===== config.mk =====
export PLATFORM = ihp-sg13g2
export DESIGN_NAME = logistic_sweep_ctrl
export DESIGN_NICKNAME = d
export VERILOG_FILES = /design/src/rtl/logistic_pkg.sv /design/src/rtl/logistic_row_map.sv /design/src/rtl/logistic_sweep_ctrl.sv
export SDC_FILE = /design/constraint.sdc
export NUM_CORES = 1
export LEC_CHECK = 0
export BUFFER_PORTS_ARGS = -buffer_cell sg13g2_buf_2
export CAP_MARGIN = 25
export CORE_MARGIN = 20
export CORE_UTILIZATION = 30
export CTS_BUF_LIST = sg13g2_buf_8 sg13g2_buf_16
export DETAILED_ROUTE_END_ITERATION = 10
export PLACE_DENSITY = 0.43
export SLEW_MARGIN = 0
export SYNTH_ARGS = -nofsm -noshare
export SYNTH_HDL_FRONTEND = slang
export SYNTH_HIERARCHICAL = 1
export SYNTH_SLANG_ARGS = --single-unit
export TNS_END_PERCENT = 1

===== constraint.sdc =====
create_clock -name CLK -period 3.2 [get_ports CLK]
set_input_delay 0.48 -clock CLK [delete_from_list [all_inputs] [get_ports CLK]]
set_output_delay 0.48 -clock CLK [all_outputs]
set_load 0.02 [all_outputs]

===== src/rtl/logistic_pkg.sv =====
// Shared widths, defaults and state codes for the logistic bifurcation sweep.
// Optional build macro used by the sweep controller: LOGISTIC_DEDUP_EN.
package logistic_pkg;

    localparam int MU_W       = 18;   // mu, unsigned 2.16
    localparam int X_W        = 17;   // x, unsigned 0.17
    localparam int ROW_W      = 10;
    localparam int COL_W      = 10;

    localparam int COLS_DEF   = 640;
    localparam int ROWS_DEF   = 480;
    localparam int WARMUP_DEF = 256;
    localparam int PLOT_DEF   = 64;

    localparam logic [2:0] ST_IDLE  = 3'd0;
    localparam logic [2:0] ST_REQ   = 3'd1;
    localparam logic [2:0] ST_WRITE = 3'd2;
    localparam logic [2:0] ST_NEXT  = 3'd3;
    localparam logic [2:0] ST_DONE  = 3'd4;

    typedef logic [2:0] state_t;

endpackage


===== src/rtl/logistic_row_map.sv =====
// Maps an x in [0,1) onto a screen row, x=0 at the bottom row and x->1 at row 0.
// Purely combinational so the display path can reuse it.
module logistic_row_map
    import logistic_pkg::*;
#(
    parameter int ROWS = ROWS_DEF
) (
    input  logic [X_W-1:0]   x,
    output logic [ROW_W-1:0] row
);

    localparam logic [ROW_W-1:0] ROWS_C  = ROW_W'(ROWS);
    localparam logic [ROW_W-1:0] ROW_MAX = ROW_W'(ROWS - 1);

    logic [X_W+ROW_W-1:0] prod;
    logic [ROW_W-1:0]     scaled;

    // full-width product so the shift sees every fractional bit
    assign prod   = {{ROW_W{1'b0}}, x} * {{X_W{1'b0}}, ROWS_C};
    assign scaled = prod[X_W+ROW_W-1:X_W];
    assign row    = ROW_MAX - scaled;

endmodule


===== src/rtl/logistic_sweep_ctrl.sv =====
// Bifurcation sweep sequencer: steps mu per column, drives the logistic iterator and emits pixels.
// Build macro LOGISTIC_DEDUP_EN suppresses repeated rows within a column.
//
// state    | meaning
// ---------+------------------------------------------------------------
// ST_IDLE  | waiting for start
// ST_REQ   | iteration request outstanding (req_q) or one-cycle gap after ack
// ST_WRITE | pixel write presented, held until pix_ready
// ST_NEXT  | column finished, advance mu or finish frame
// ST_DONE  | frame_done pulse
module logistic_sweep_ctrl
    import logistic_pkg::*;
#(
    parameter int COLS   = COLS_DEF,
    parameter int ROWS   = ROWS_DEF,
    parameter int WARMUP = WARMUP_DEF,
    parameter int PLOT   = PLOT_DEF
) (
    input  logic             CLK,
    input  logic             RST,
    input  logic             start,
    input  logic [MU_W-1:0]  mu_base,
    input  logic [MU_W-1:0]  mu_step,
    input  logic [X_W-1:0]   x0,
    output logic             busy,
    output logic             frame_done,
    output logic             iter_req,
    output logic [X_W-1:0]   iter_x,
    output logic [MU_W-1:0]  iter_mu,
    input  logic             iter_ack,
    input  logic [X_W-1:0]   iter_y,
    output logic             pix_we,
    output logic [COL_W-1:0] pix_col,
    output logic [ROW_W-1:0] pix_row,
    input  logic             pix_ready
);

    localparam int               CNT_W    = $clog2(WARMUP + PLOT + 1);
    localparam logic [CNT_W-1:0] CNT_WARM = CNT_W'(WARMUP);
    localparam logic [CNT_W-1:0] CNT_LAST = CNT_W'(WARMUP + PLOT);
    localparam logic [COL_W-1:0] COL_LAST = COL_W'(COLS - 1);

    state_t           state;
    logic [COL_W-1:0] col;
    logic [MU_W-1:0]  mu;
    logic [MU_W-1:0]  mu_step_q;
    logic [X_W-1:0]   x;
    logic [X_W-1:0]   x0_q;
    logic [CNT_W-1:0] cnt;
    logic             req_q;
    logic [ROW_W-1:0] row_x;

    logistic_row_map #(.ROWS(ROWS)) u_row_x (
        .x   (x),
        .row (row_x)
    );

`ifdef LOGISTIC_DEDUP_EN
    localparam logic [CNT_W-1:0] CNT_PEN = CNT_W'(WARMUP + PLOT - 1);

    logic [ROW_W-1:0] row_y;
    logic [ROW_W-1:0] last_row;
    logic             last_vld;

    logistic_row_map #(.ROWS(ROWS)) u_row_y (
        .x   (iter_y),
        .row (row_y)
    );
`endif

    always_ff @(posedge CLK) begin
        if (RST) begin
            state     <= ST_IDLE;
            col       <= '0;
            mu        <= '0;
            mu_step_q <= '0;
            x         <= '0;
            x0_q      <= '0;
            cnt       <= '0;
            req_q     <= 1'b0;
`ifdef LOGISTIC_DEDUP_EN
            last_row  <= '0;
            last_vld  <= 1'b0;
`endif
        end else begin
            case (state)
                ST_IDLE: begin
                    if (start) begin
                        mu_step_q <= mu_step;
                        x0_q      <= x0;
                        mu        <= mu_base;
                        x         <= x0;
                        col       <= '0;
                        cnt       <= '0;
                        req_q     <= 1'b1;
                        state     <= ST_REQ;
`ifdef LOGISTIC_DEDUP_EN
                        last_vld  <= 1'b0;
`endif
                    end
                end
                ST_REQ: begin
                    if (req_q) begin
                        if (iter_ack) begin
                            req_q <= 1'b0;
                            x     <= iter_y;
                            cnt   <= cnt + 1'b1;
                            if (cnt >= CNT_WARM) begin
`ifdef LOGISTIC_DEDUP_EN
                                // a repeated row is treated as an already-accepted write
                                if (last_vld && (row_y == last_row)) begin
                                    if (cnt == CNT_PEN) state <= ST_NEXT;
                                end else begin
                                    state <= ST_WRITE;
                                end
`else
                                state <= ST_WRITE;
`endif
                            end
                        end
                    end else begin
                        req_q <= 1'b1;
                    end
                end
                ST_WRITE: begin
                    if (pix_ready) begin
`ifdef LOGISTIC_DEDUP_EN
                        last_row <= row_x;
                        last_vld <= 1'b1;
`endif
                        if (cnt == CNT_LAST) begin
                            state <= ST_NEXT;
                        end else begin
                            req_q <= 1'b1;
                            state <= ST_REQ;
                        end
                    end
                end
                ST_NEXT: begin
`ifdef LOGISTIC_DEDUP_EN
                    last_vld <= 1'b0;
`endif
                    if (col == COL_LAST) begin
                        state <= ST_DONE;
                    end else begin
                        col   <= col + 1'b1;
                        mu    <= mu + mu_step_q;
                        x     <= x0_q;
                        cnt   <= '0;
                        req_q <= 1'b1;
                        state <= ST_REQ;
                    end
                end
                ST_DONE: state <= ST_IDLE;
                default: state <= ST_IDLE;
            endcase
        end
    end

    assign busy       = (state == ST_REQ) || (state == ST_WRITE) || (state == ST_NEXT);
    assign frame_done = (state == ST_DONE);
    assign iter_req   = (state == ST_REQ) && req_q;
    assign iter_x     = x;
    assign iter_mu    = mu;
    assign pix_we     = (state == ST_WRITE);
    assign pix_col    = pix_we ? col : '0;
    assign pix_row    = pix_we ? row_x : '0;

endmodule


==> results of run 1 <==
-- final timing paths --
| check | from | cells after the start | end |
|---|---|---|---|
| worst min-delay path | x0_q[9]$_SDFFE_PP0P_ | 2 | x0_q[9]$_SDFFE_PP0P_ |
| worst min register to register | x0_q[9]$_SDFFE_PP0P_ | 2 | x0_q[9]$_SDFFE_PP0P_ |
| worst max-delay path | iter_x[8]$_SDFFE_PP0P_ | 16 | pix_row[7] |
| worst max register to register | iter_mu[0]$_SDFFE_PP0P_ | 10 | iter_mu[17]$_SDFFE_PP0P_ |
-- per-layer routing --
metal	global-route usage (%)	vias up
Metal1	-	4846
Metal4	0.03547	0
Metal2	16.38	4139
Metal5	0	-
Metal3	12.31	93
-- cells in the final DEF (no fill, tap or decap), types with 3 or more instances in the layout --
cell,instances
a21o_1,20
buf_16,16
tiehi,93
dfrbpq_1,92
a22oi_1,56
xnor2_1,46
nand3_1,48
nor2b_1,36
or3_1,13
nand2b_1,45
o21ai_1,105
nor2b_2,7
a21oi_2,3
nor2_1,122
mux2_1,6
nand2_1,165
nor4_1,9
nand2b_2,3
xor2_1,25
a221oi_1,28
inv_1,30
nand4_1,11
or2_1,21
buf_2,160
nor3_1,28
and2_1,51
or4_1,3
buf_1,111
nand3b_1,16
and4_1,3
a21oi_1,137
and3_1,7
inv_2,5
-- what timing repair did --
| item | CTS | global route |
|---|---|---|
| setup buffers | 0 | 3 |
| endpoints found under the setup margin | 0 | 3 |
| resized for setup | 0 | 15 |
-- state kept, by name, summed over array words and instances (netlist names) --
register	flops
cnt	9
iter_x	17
req_q	1
x0_q	17
mu_step_q	18
col	10
state	3
iter_mu	18
-- area by class of cell --
cell class	instances	area share, %
Multi-Input combinational cell	1022	53.75
Sequential cell	93	24.96
Timing Repair Buffer	271	12.36
Clock buffer	17	4.103
Tie cell	94	3.735
Inverter	32	1.003
Clock inverter	3	0.08941
-- power groups by stage --
stage                     logic, W  registers (W)  clock network [W]
after floorplan           0.000695        0.00171                  0
after global routing       0.00101        0.00171            0.00119
final                     0.000898        0.00170            0.00112
after CTS                 0.000894        0.00171            0.00115
after global placement    0.000899        0.00172                  0
after detailed placement  0.000891        0.00172                  0
-- stage by stage --
step	std cells	setup TNS (ns)	util [%]	setup WS, ns
2_1_floorplan	1352	0	-	0.8084
3_3_place_gp	1509	0	33.38	0.4731
3_5_place_dp	1509	0	33.38	0.4451
4_1_cts	1529	0	34.84	0.1125
5_1_grt	1532	-0.009117	34.95	-0.009117
6_report	1532	0	34.95	0.1823
-- kinds of logic (layout without fill, tap and decap cells) --
family                 count (synthesis)  after routing  share of synthesized area (%)
XOR/XNOR                              71             71                          6.452
buffers and inverters                143            323                          9.963
AND/OR/NAND/NOR                      596            596                          32.36
multiplexers                           6              6                         0.6816
other                                  2             94                        0.09088
AO/OA/AOI/OAI                        349            349                          21.92
flip-flops                            93             93                          28.52
-- tightest hold or removal path, cell delays in order, from the launching register on --
cell and delay [ns]:
dfrbpq_1 0.17, nand2_1 0.03, a21oi_1 0.05
==> flow_summary.yaml, run 1 <==
critical_path:
  worstPathRequired_ns: 2.72
  criticalPathCategory: "flip-flop to output port"
  crit_arrival_ns: 2.54
  cp_top_family: "simple AND/OR/NAND/NOR gates"
  start_kind: "flip-flop"
  cpMaxStageDelayCell: "or4_2"
  r2r_slack_ns: 1.14
  cp_max_fo: 8
  crit_chain: "buf_2 -> buf_2 -> nor2_1 -> nand3_1 -> and2_1 -> a221oi_1 -> buf_2 -> or4_2 -> o21ai_1 -> o21ai_1 -> or4_1 -> nand3_1 -> nor2b_2 -> xnor2_1 -> and2_1 -> buf_2"
  crit_buf_inv: 4
  worstSetupEndpointType: "output port"
  cp_common_cell: "buf_2"
  critical_path.max_stage_delay_ns: 0.28
pwr:
  p_int_w: 0.002761
  power_frac_comb_pct: 24.2
  leakage_nw: 2165
  swShare_pct: 25.68
  seqPwrFrac_pct: 45.8
  ir_drop_v: 0.007535
  total_power_w: 0.003718
  powerDensity_nw_per_um2: 203.6
  p_sw_w: 0.0009547
  clkPwrFrac_pct: 30.0
clocking:
  cts_tree: "built"
  clkTransAtPathRegs_ns: 0.03
  clock_path_buffers: 2
  clk_latency_ns: 0.30
  clock-root-buffer: "buf_8"
  cts_inserted_buffers: 17
  htree_levels: 4
  cts.sinks: 93
  cts_hold_buffers: 0
grt:
  overflow: 0
  grtUsageTotal_pct: 7.084
  grt_pass1_vias: 9438
  antenna_found_initial: 0
  grt_max_degree: 17
  grt_pass1_wl_um: 61280
routing:
  drc_errors: 0
  highest_layer: "Metal4"
  wl_per_cell_um: 25.77
  drt-initial-drc-count: 459
  antenna_left: 0
  routed_wl_um: 39490
  wirelength_metal2_um: 20180
  wl_metal4_um: 485
  dr_wl_metal3_um: 18820
  drt_pass1_iterations: 5
  dr_total_vias: 9078
  via_per_inst: 5.926
yosys:
  yosys-top-cells-count: "nand2_1, a21oi_1, nor2_1, o21ai_1, dfrbpq_1"
  syn_area_um2: 15970
  yosysSeqAreaShare_pct: 28.52
  synth_area_per_cell_um2: 12.68
  synth_most_common_cell: "nand2_1"
  synth_area_leaders: "dfrbpq_1, a21oi_1, nand2_1"
  synthFlopType: "dfrbpq_1"
  synth_warnings: 4
  synth_area_leader_cell: "dfrbpq_1"
  synth-seq-cells: 93
  synth.distinct_cells: 42
  netlist_instances: 1260
  synth_top_area_share_pct: 28.52
floorplanning:
  dieWidth_um: 270.8
  taps: 0
  core_um2: 52250
  initial_core_util_pct: 30.57
  dieArea_um2: 73310
  io_pins: 134
  die_h_um: 270.8
  rows: 60
layout:
  multiInputGateArea_um2: 9818
  final_area_um2: 18260
  nets: 1606
  fillers: 3626
  ff_latch_area_um2: 4558
  drive_above_1_share_pct: 13.32
  area_growth_pct: 14.33
  antennaDiodeCount: 0
sta:
  tightest_slew_ns: 0.6802
  drv_slew: 0
  drv_fanout: 1
  period_share_pct: 94.30
  rsz0062_at_grt: "yes"
  hold_viol: 0
  relSlewSlack_pct: 72.87
  fmax_ghz: 0.3314
  period_needed_ns: 3.018
  worst_hold_slack_ns: 0.2965
  setup_violations: 0
  skew_ns: 0.006207
run:
  drv_cap: 0
run_status:
  violations: "fanout limit"
  outcome: "complete, but fails checks"
worst_hold_path:
  min_path_type: "flip-flop to flip-flop"
place:
  place_area_um2: 17440
  port_buffers: 132
  gp_congestion: 0.5241
  dp_hpwl_um: 32630
Power figures use the tool's default switching activity.
==> run 2: changes to the inputs <==
PLACE_DENSITY = 0.42   (was 0.43)
==> flow_summary.yaml, run 2 (synthesis results as in run 1) <==
run_status:
  outcome: "complete, but fails checks"
  violations: "fanout limit"
layout:
  multiInputGateArea_um2: 9829
  fillers: 3609
  antennaDiodeCount: 0
  area_growth_pct: 15.15
  drive_above_1_share_pct: 13.31
  finalCoreUtilization_pct: 35.20
  final_cell_mix: "nand2_1, buf_2, a21oi_1, buf_1, nor2_1"
  stdcell_count: 1548
  nets: 1622
  layout_commonest_cell: "nand2_1"
  ff_latch_area_um2: 4560
grt:
  grt_max_degree: 17
  grt_pass1_wl_um: 62750
  top_usage_layer: "Metal2"
  grtUsageTotal_pct: 7.273
  grt_pass1_vias: 9462
  grt_util_metal2_pct: 17.22
  grt.metal3_usage_pct: 12.30
  grt.metal4_usage_pct: 0.05912
  antenna_found_initial: 0
  overflow: 0
place:
  port_buffers: 132
  dp_hpwl_um: 33400
  gp_congestion: 0.5300
  dp_cells: 1516
routing:
  routed_wl_um: 40740
  drt-initial-drc-count: 422
  drt_pass1_iterations: 4
  wl_per_cell_um: 26.32
  antenna_left: 0
  drc_errors: 0
  dr_total_vias: 9130
  via_per_inst: 5.898
sta:
  setup_violations: 0
  period_share_pct: 92.69
  tns_ns: 0
  relSlewSlack_pct: 64.06
  fmax_ghz: 0.3371
  drv_slew: 0
  period_needed_ns: 2.966
  rsz0062_at_grt: "no"
  drv_fanout: 1
  hold_viol: 0
  skew_ns: 0.006809
  tightest_slew_ns: 0.9012
critical_path:
  worstSetupEndpointType: "output port"
  crit_arrival_ns: 2.49
  start_kind: "flip-flop"
  criticalPathCategory: "flip-flop to output port"
  r2r_slack_ns: 1.15
  worstPathRequired_ns: 2.72
  cp_max_fo: 7
  r2r-start: "iter_mu[3]$_SDFFE_PP0P_"
  cp-endpoint: "pix_row[7]"
  reg2reg_depth: 10
  setup.worst_path.start: "iter_x[9]$_SDFFE_PP0P_"
  r2r-end: "iter_mu[17]$_SDFFE_PP0P_"
clocking:
  clkTransAtPathRegs_ns: 0.03
  cts_tree: "built"
  cts_hold_buffers: 0
  clk_latency_ns: 0.30
  cts_inserted_buffers: 17
  htree_levels: 4
  cts.sinks: 93
  clock-root-buffer: "buf_8"
  clock_path_buffers: 2
floorplanning:
  dieArea_um2: 73310
  die_h_um: 270.8
  taps: 0
  io_pins: 134
  initial_core_util_pct: 30.57
  core_um2: 52250
  dieWidth_um: 270.8
  rows: 60
pwr:
  powerDensity_nw_per_um2: 204.2
  ir_drop_v: 0.008276
  leakage_nw: 2159
run:
  drv_cap: 0
worst_hold_path:
  min_path_type: "flip-flop to flip-flop"
## run 2: worst min path at each step
stage / start / to / slack, ns / depth (start not counted)
6_report: x0_q[6]$_SDFFE_PP0P_ / x0_q[6]$_SDFFE_PP0P_ / 0.30 / 2
3_3_place_gp: x0_q[15]$_SDFFE_PP0P_ / x0_q[15]$_SDFFE_PP0P_ / 0.29 / 2
2_1_floorplan: x0_q[0]$_SDFFE_PP0P_ / x0_q[0]$_SDFFE_PP0P_ / 0.28 / 2
4_1_cts: x0_q[6]$_SDFFE_PP0P_ / x0_q[6]$_SDFFE_PP0P_ / 0.30 / 2
3_5_place_dp: x0_q[6]$_SDFFE_PP0P_ / x0_q[6]$_SDFFE_PP0P_ / 0.29 / 2
5_1_grt: x0_q[2]$_SDFFE_PP0P_ / x0_q[2]$_SDFFE_PP0P_ / 0.31 / 2
## run 2: area by class of cell
cell class / instances / share of cell area, %
Multi-Input combinational cell: 1022 / 53.43
Sequential cell: 93 / 24.79
Timing Repair Buffer: 287 / 12.91
Clock buffer: 17 / 4.074
Tie cell: 94 / 3.709
Inverter: 32 / 0.9962
Clock inverter: 3 / 0.08877
## run 2: routing by layer
| metal | up-vias | wire, um |
|---|---|---|
| Metal1 | 4880 | - |
| Metal3 | 103 | 18880 |
| Metal2 | 4145 | 21210 |
| Metal5 | - | 1 |
| Metal4 | 2 | 647 |
## run 2: power by group
part           internal [W]  switching [W]  total, W
sequential          0.00165      0.0000526   0.00170
combinational      0.000373       0.000550  0.000923
clock              0.000751       0.000377   0.00113
total               0.00277       0.000979   0.00376
## run 2: timing repair
item	in CTS	in global routing
setup buffers	0	12
resized for setup	0	20
endpoints found under the setup margin	0	5
hold endpoints to repair	0	0
## run 2: worst max-delay path: stages (launching register included)
cell,delay [ns]
dfrbpq_1,0.23
buf_2,0.12
inv_1,0.07
buf_1,0.17
nor2_1,0.08
o21ai_1,0.05
a221oi_1,0.09
buf_2,0.12
or4_2,0.28
o21ai_1,0.17
o21ai_1,0.14
or4_1,0.22
nand3_1,0.05
nor2b_2,0.13
xnor2_1,0.10
and2_1,0.09
buf_2,0.09
## run 2: through the flow
stage	hold WS (ns)	power (W)	area (um^2)	setup WS [ns]
finish	0.2964	0.003756	18390	0.2338
global route	0.3104	0.003949	18390	0.01160
CTS	0.2988	0.003764	18250	0.03037
detailed placement	0.2905	0.002618	17490	0.3697
global placement	0.2885	0.002626	17490	0.4200
floorplan	0.2777	0.002405	16640	0.8084
==> run 3: changes to the inputs <==
ABC_AREA = 1   (was not set)
PLACE_DENSITY = 0.44   (was 0.42)
SYNTH_HIERARCHICAL = not set   (was 1)
==> flow_summary.yaml, run 3 <==
run_status:
  outcome: "complete, but fails checks"
  violations: "fanout limit"
yosys:
  synth_area_leader_cell: "dfrbpq_1"
  synth_most_common_cell: "nand2_1"
  synth-seq-cells: 93
  synth_area_per_cell_um2: 12.70
  synth_warnings: 1
  synth_area_leaders: "dfrbpq_1, a21oi_1, nand2_1"
  syn_area_um2: 12760
  yosys-top-cells-count: "nand2_1, a21oi_1, inv_1, nor2_1, o21ai_1"
  synth_top_area_share_pct: 35.70
  netlist_instances: 1005
  yosysSeqAreaShare_pct: 35.70
  synth.distinct_cells: 35
  synthFlopType: "dfrbpq_1"
clocking:
  cts.sinks: 93
  cts_setup_buffers: 0
  cts_hold_buffers: 0
  clkTransAtPathRegs_ns: 0.03
  clock_path_buffers: 2
  cts_tree: "built"
  cts_inserted_buffers: 17
  clk_latency_ns: 0.30
  clock-root-buffer: "buf_8"
  htree_levels: 4
sta:
  tns_ns: 0
  fmax_ghz: 0.3449
  drv_slew: 0
  setup_violations: 0
  skew_ns: 0.005733
  hold_viol: 0
  drv_fanout: 1
  worst_hold_slack_ns: 0.2893
  period_needed_ns: 2.900
  rsz0062_at_grt: "no"
  period_share_pct: 90.61
  tightest_slew_ns: 0.4522
  relSlewSlack_pct: 81.97
layout:
  ff_latch_area_um2: 4561
  antennaDiodeCount: 0
  final_cell_mix: "nand2_1, buf_2, a21oi_1, inv_1, nor2_1"
  drive_above_1_share_pct: 18.25
  multiInputGateArea_um2: 6817
  layout_commonest_cell: "nand2_1"
  area_growth_pct: 19.24
  nets: 1329
  fillers: 2803
grt:
  grt.metal4_usage_pct: 0
  top_usage_layer: "Metal2"
  overflow: 0
  grt_pass1_vias: 6998
  grt_max_degree: 17
  grt_pass1_wl_um: 44390
  grt.metal3_usage_pct: 10.34
  grt_util_metal2_pct: 15.24
  antenna_found_initial: 0
  grtUsageTotal_pct: 6.268
routing:
  wirelength_metal2_um: 15520
  drt-initial-drc-count: 185
  antenna_left: 0
  via_per_inst: 5.273
  dr_wl_metal3_um: 12800
  routed_wl_um: 28390
  wl_metal4_um: 77
  drc_errors: 0
  wl_per_cell_um: 22.62
  drt_pass1_iterations: 4
  dr_total_vias: 6617
place:
  port_buffers: 132
  gp_congestion: 0.5214
  dp_hpwl_um: 23740
worst_hold_path:
  min_path_type: "flip-flop to flip-flop"
  hold_start: "x0_q[6]$_SDFFE_PP0P_"
critical_path:
  cp_top_family: "simple AND/OR/NAND/NOR gates"
  reg2reg_depth: 21
  criticalPathCategory: "flip-flop to output port"
  cpMaxStageDelayCell: "dfrbpq_1"
  cp_common_cell: "nand2_2"
  worstSetupEndpointType: "output port"
  start_kind: "flip-flop"
  crit_chain: "buf_8 -> xnor2_1 -> o21ai_1 -> xnor2_1 -> a21oi_1 -> nor2_1 -> nand2b_1 -> nor4_2 -> nand3_1 -> nand2_2 -> nand2_2 -> nand2_2 -> nand2_2 -> nand2_2 -> nand2_2 -> nand2_1 -> nand2_1 -> nand2_2 -> nand3_1 -> nand2_1 -> nand2_1 -> nor2b_2 -> buf_2"
  worst-path-stages: 23
  crit_buf_inv: 2
  cp_max_fo: 8
  r2r_slack_ns: 0.90
  cp-endpoint: "pix_row[7]"
  crit_arrival_ns: 2.42
  critical_path.max_stage_delay_ns: 0.21
  setup.worst_path.start: "iter_x[7]$_SDFFE_PP0P_"
  r2r-start: "col[0]$_SDFFE_PP0P_"
  worstPathRequired_ns: 2.72
  r2r-end: "iter_x[15]$_SDFFE_PP0P_"
floorplanning:
  rows: 53
  io_pins: 134
  dieWidth_um: 246.3
  dieArea_um2: 60640
  initial_core_util_pct: 30.94
  die_h_um: 246.3
  taps: 0
  core_um2: 41250
run:
  drv_cap: 0
pwr:
  leakage_nw: 1671
  ir_drop_v: 0.01353
  powerDensity_nw_per_um2: 350.2
[run 3: what timing repair did]
item,CTS,global route
gates resized for setup,0,12
hold endpoints to repair,0,0
endpoints found under the setup margin,0,3
[run 3: cells by family (layout without fill, tap and decap cells)]
family	after synthesis	count (layout)	synth area share, %
xor gates and xnor gates	58	58	6.597
other	2	94	0.1137
buffers and inverters	183	341	10.88
and+or+nand+nor	413	413	27.23
DFF	93	93	35.70
AOI/OAI and AO/OA	256	256	19.49
[run 3: per-stage QoR]
step           utilization (%)  setup WS, ns  area [um^2]  total power, W  instances
6_report                 36.89        0.3005        15220        0.005328       1255
5_1_grt                  36.89      0.002016        15220        0.005728       1255
4_1_cts                  36.78        0.1430        15170        0.005381       1255
3_5_place_dp             34.93        0.4896        14410        0.004241       1235
3_3_place_gp             34.93        0.5129        14410        0.004243       1235
2_1_floorplan                -        0.8165        13430        0.003788       1097
[run 3: worst min path at each step]
stage	cells past startpoint	end	slack (ns)
after floorplan	2	x0_q[0]$_SDFFE_PP0P_	0.27
after global placement	2	x0_q[2]$_SDFFE_PP0P_	0.28
after detailed placement	2	x0_q[3]$_SDFFE_PP0P_	0.29
after CTS	2	x0_q[3]$_SDFFE_PP0P_	0.29
after global routing	2	x0_q[7]$_SDFFE_PP0P_	0.31
final	2	x0_q[6]$_SDFFE_PP0P_	0.29
[run 3: per-layer routing]
layer	share of wire, %	vias to the layer above
Metal5	0	-
Metal4	0.27	0
Metal3	45	25
Metal2	55	2875
Metal1	-	3717
[run 3: final cells by class]
class | instances | area share [%]
clock inverter | 3 | 0.1073
timing repair buffer | 192 | 10.90
sequential | 93 | 29.97
inverter | 129 | 4.817
clock buffer | 17 | 4.924
multi-input combinational | 727 | 44.80
tie | 94 | 4.483
[run 3: worst min-delay path, stage by stage, from the launching register on]
cell and delay [ns]:
dfrbpq_1 0.16, inv_1 0.04, a21oi_1 0.05
[run 3: power by group]
part / switching (W) / internal [W]
clock network: 0.000363 / 0.000751
logic: 0.00137 / 0.000888
registers: 0.000123 / 0.00184
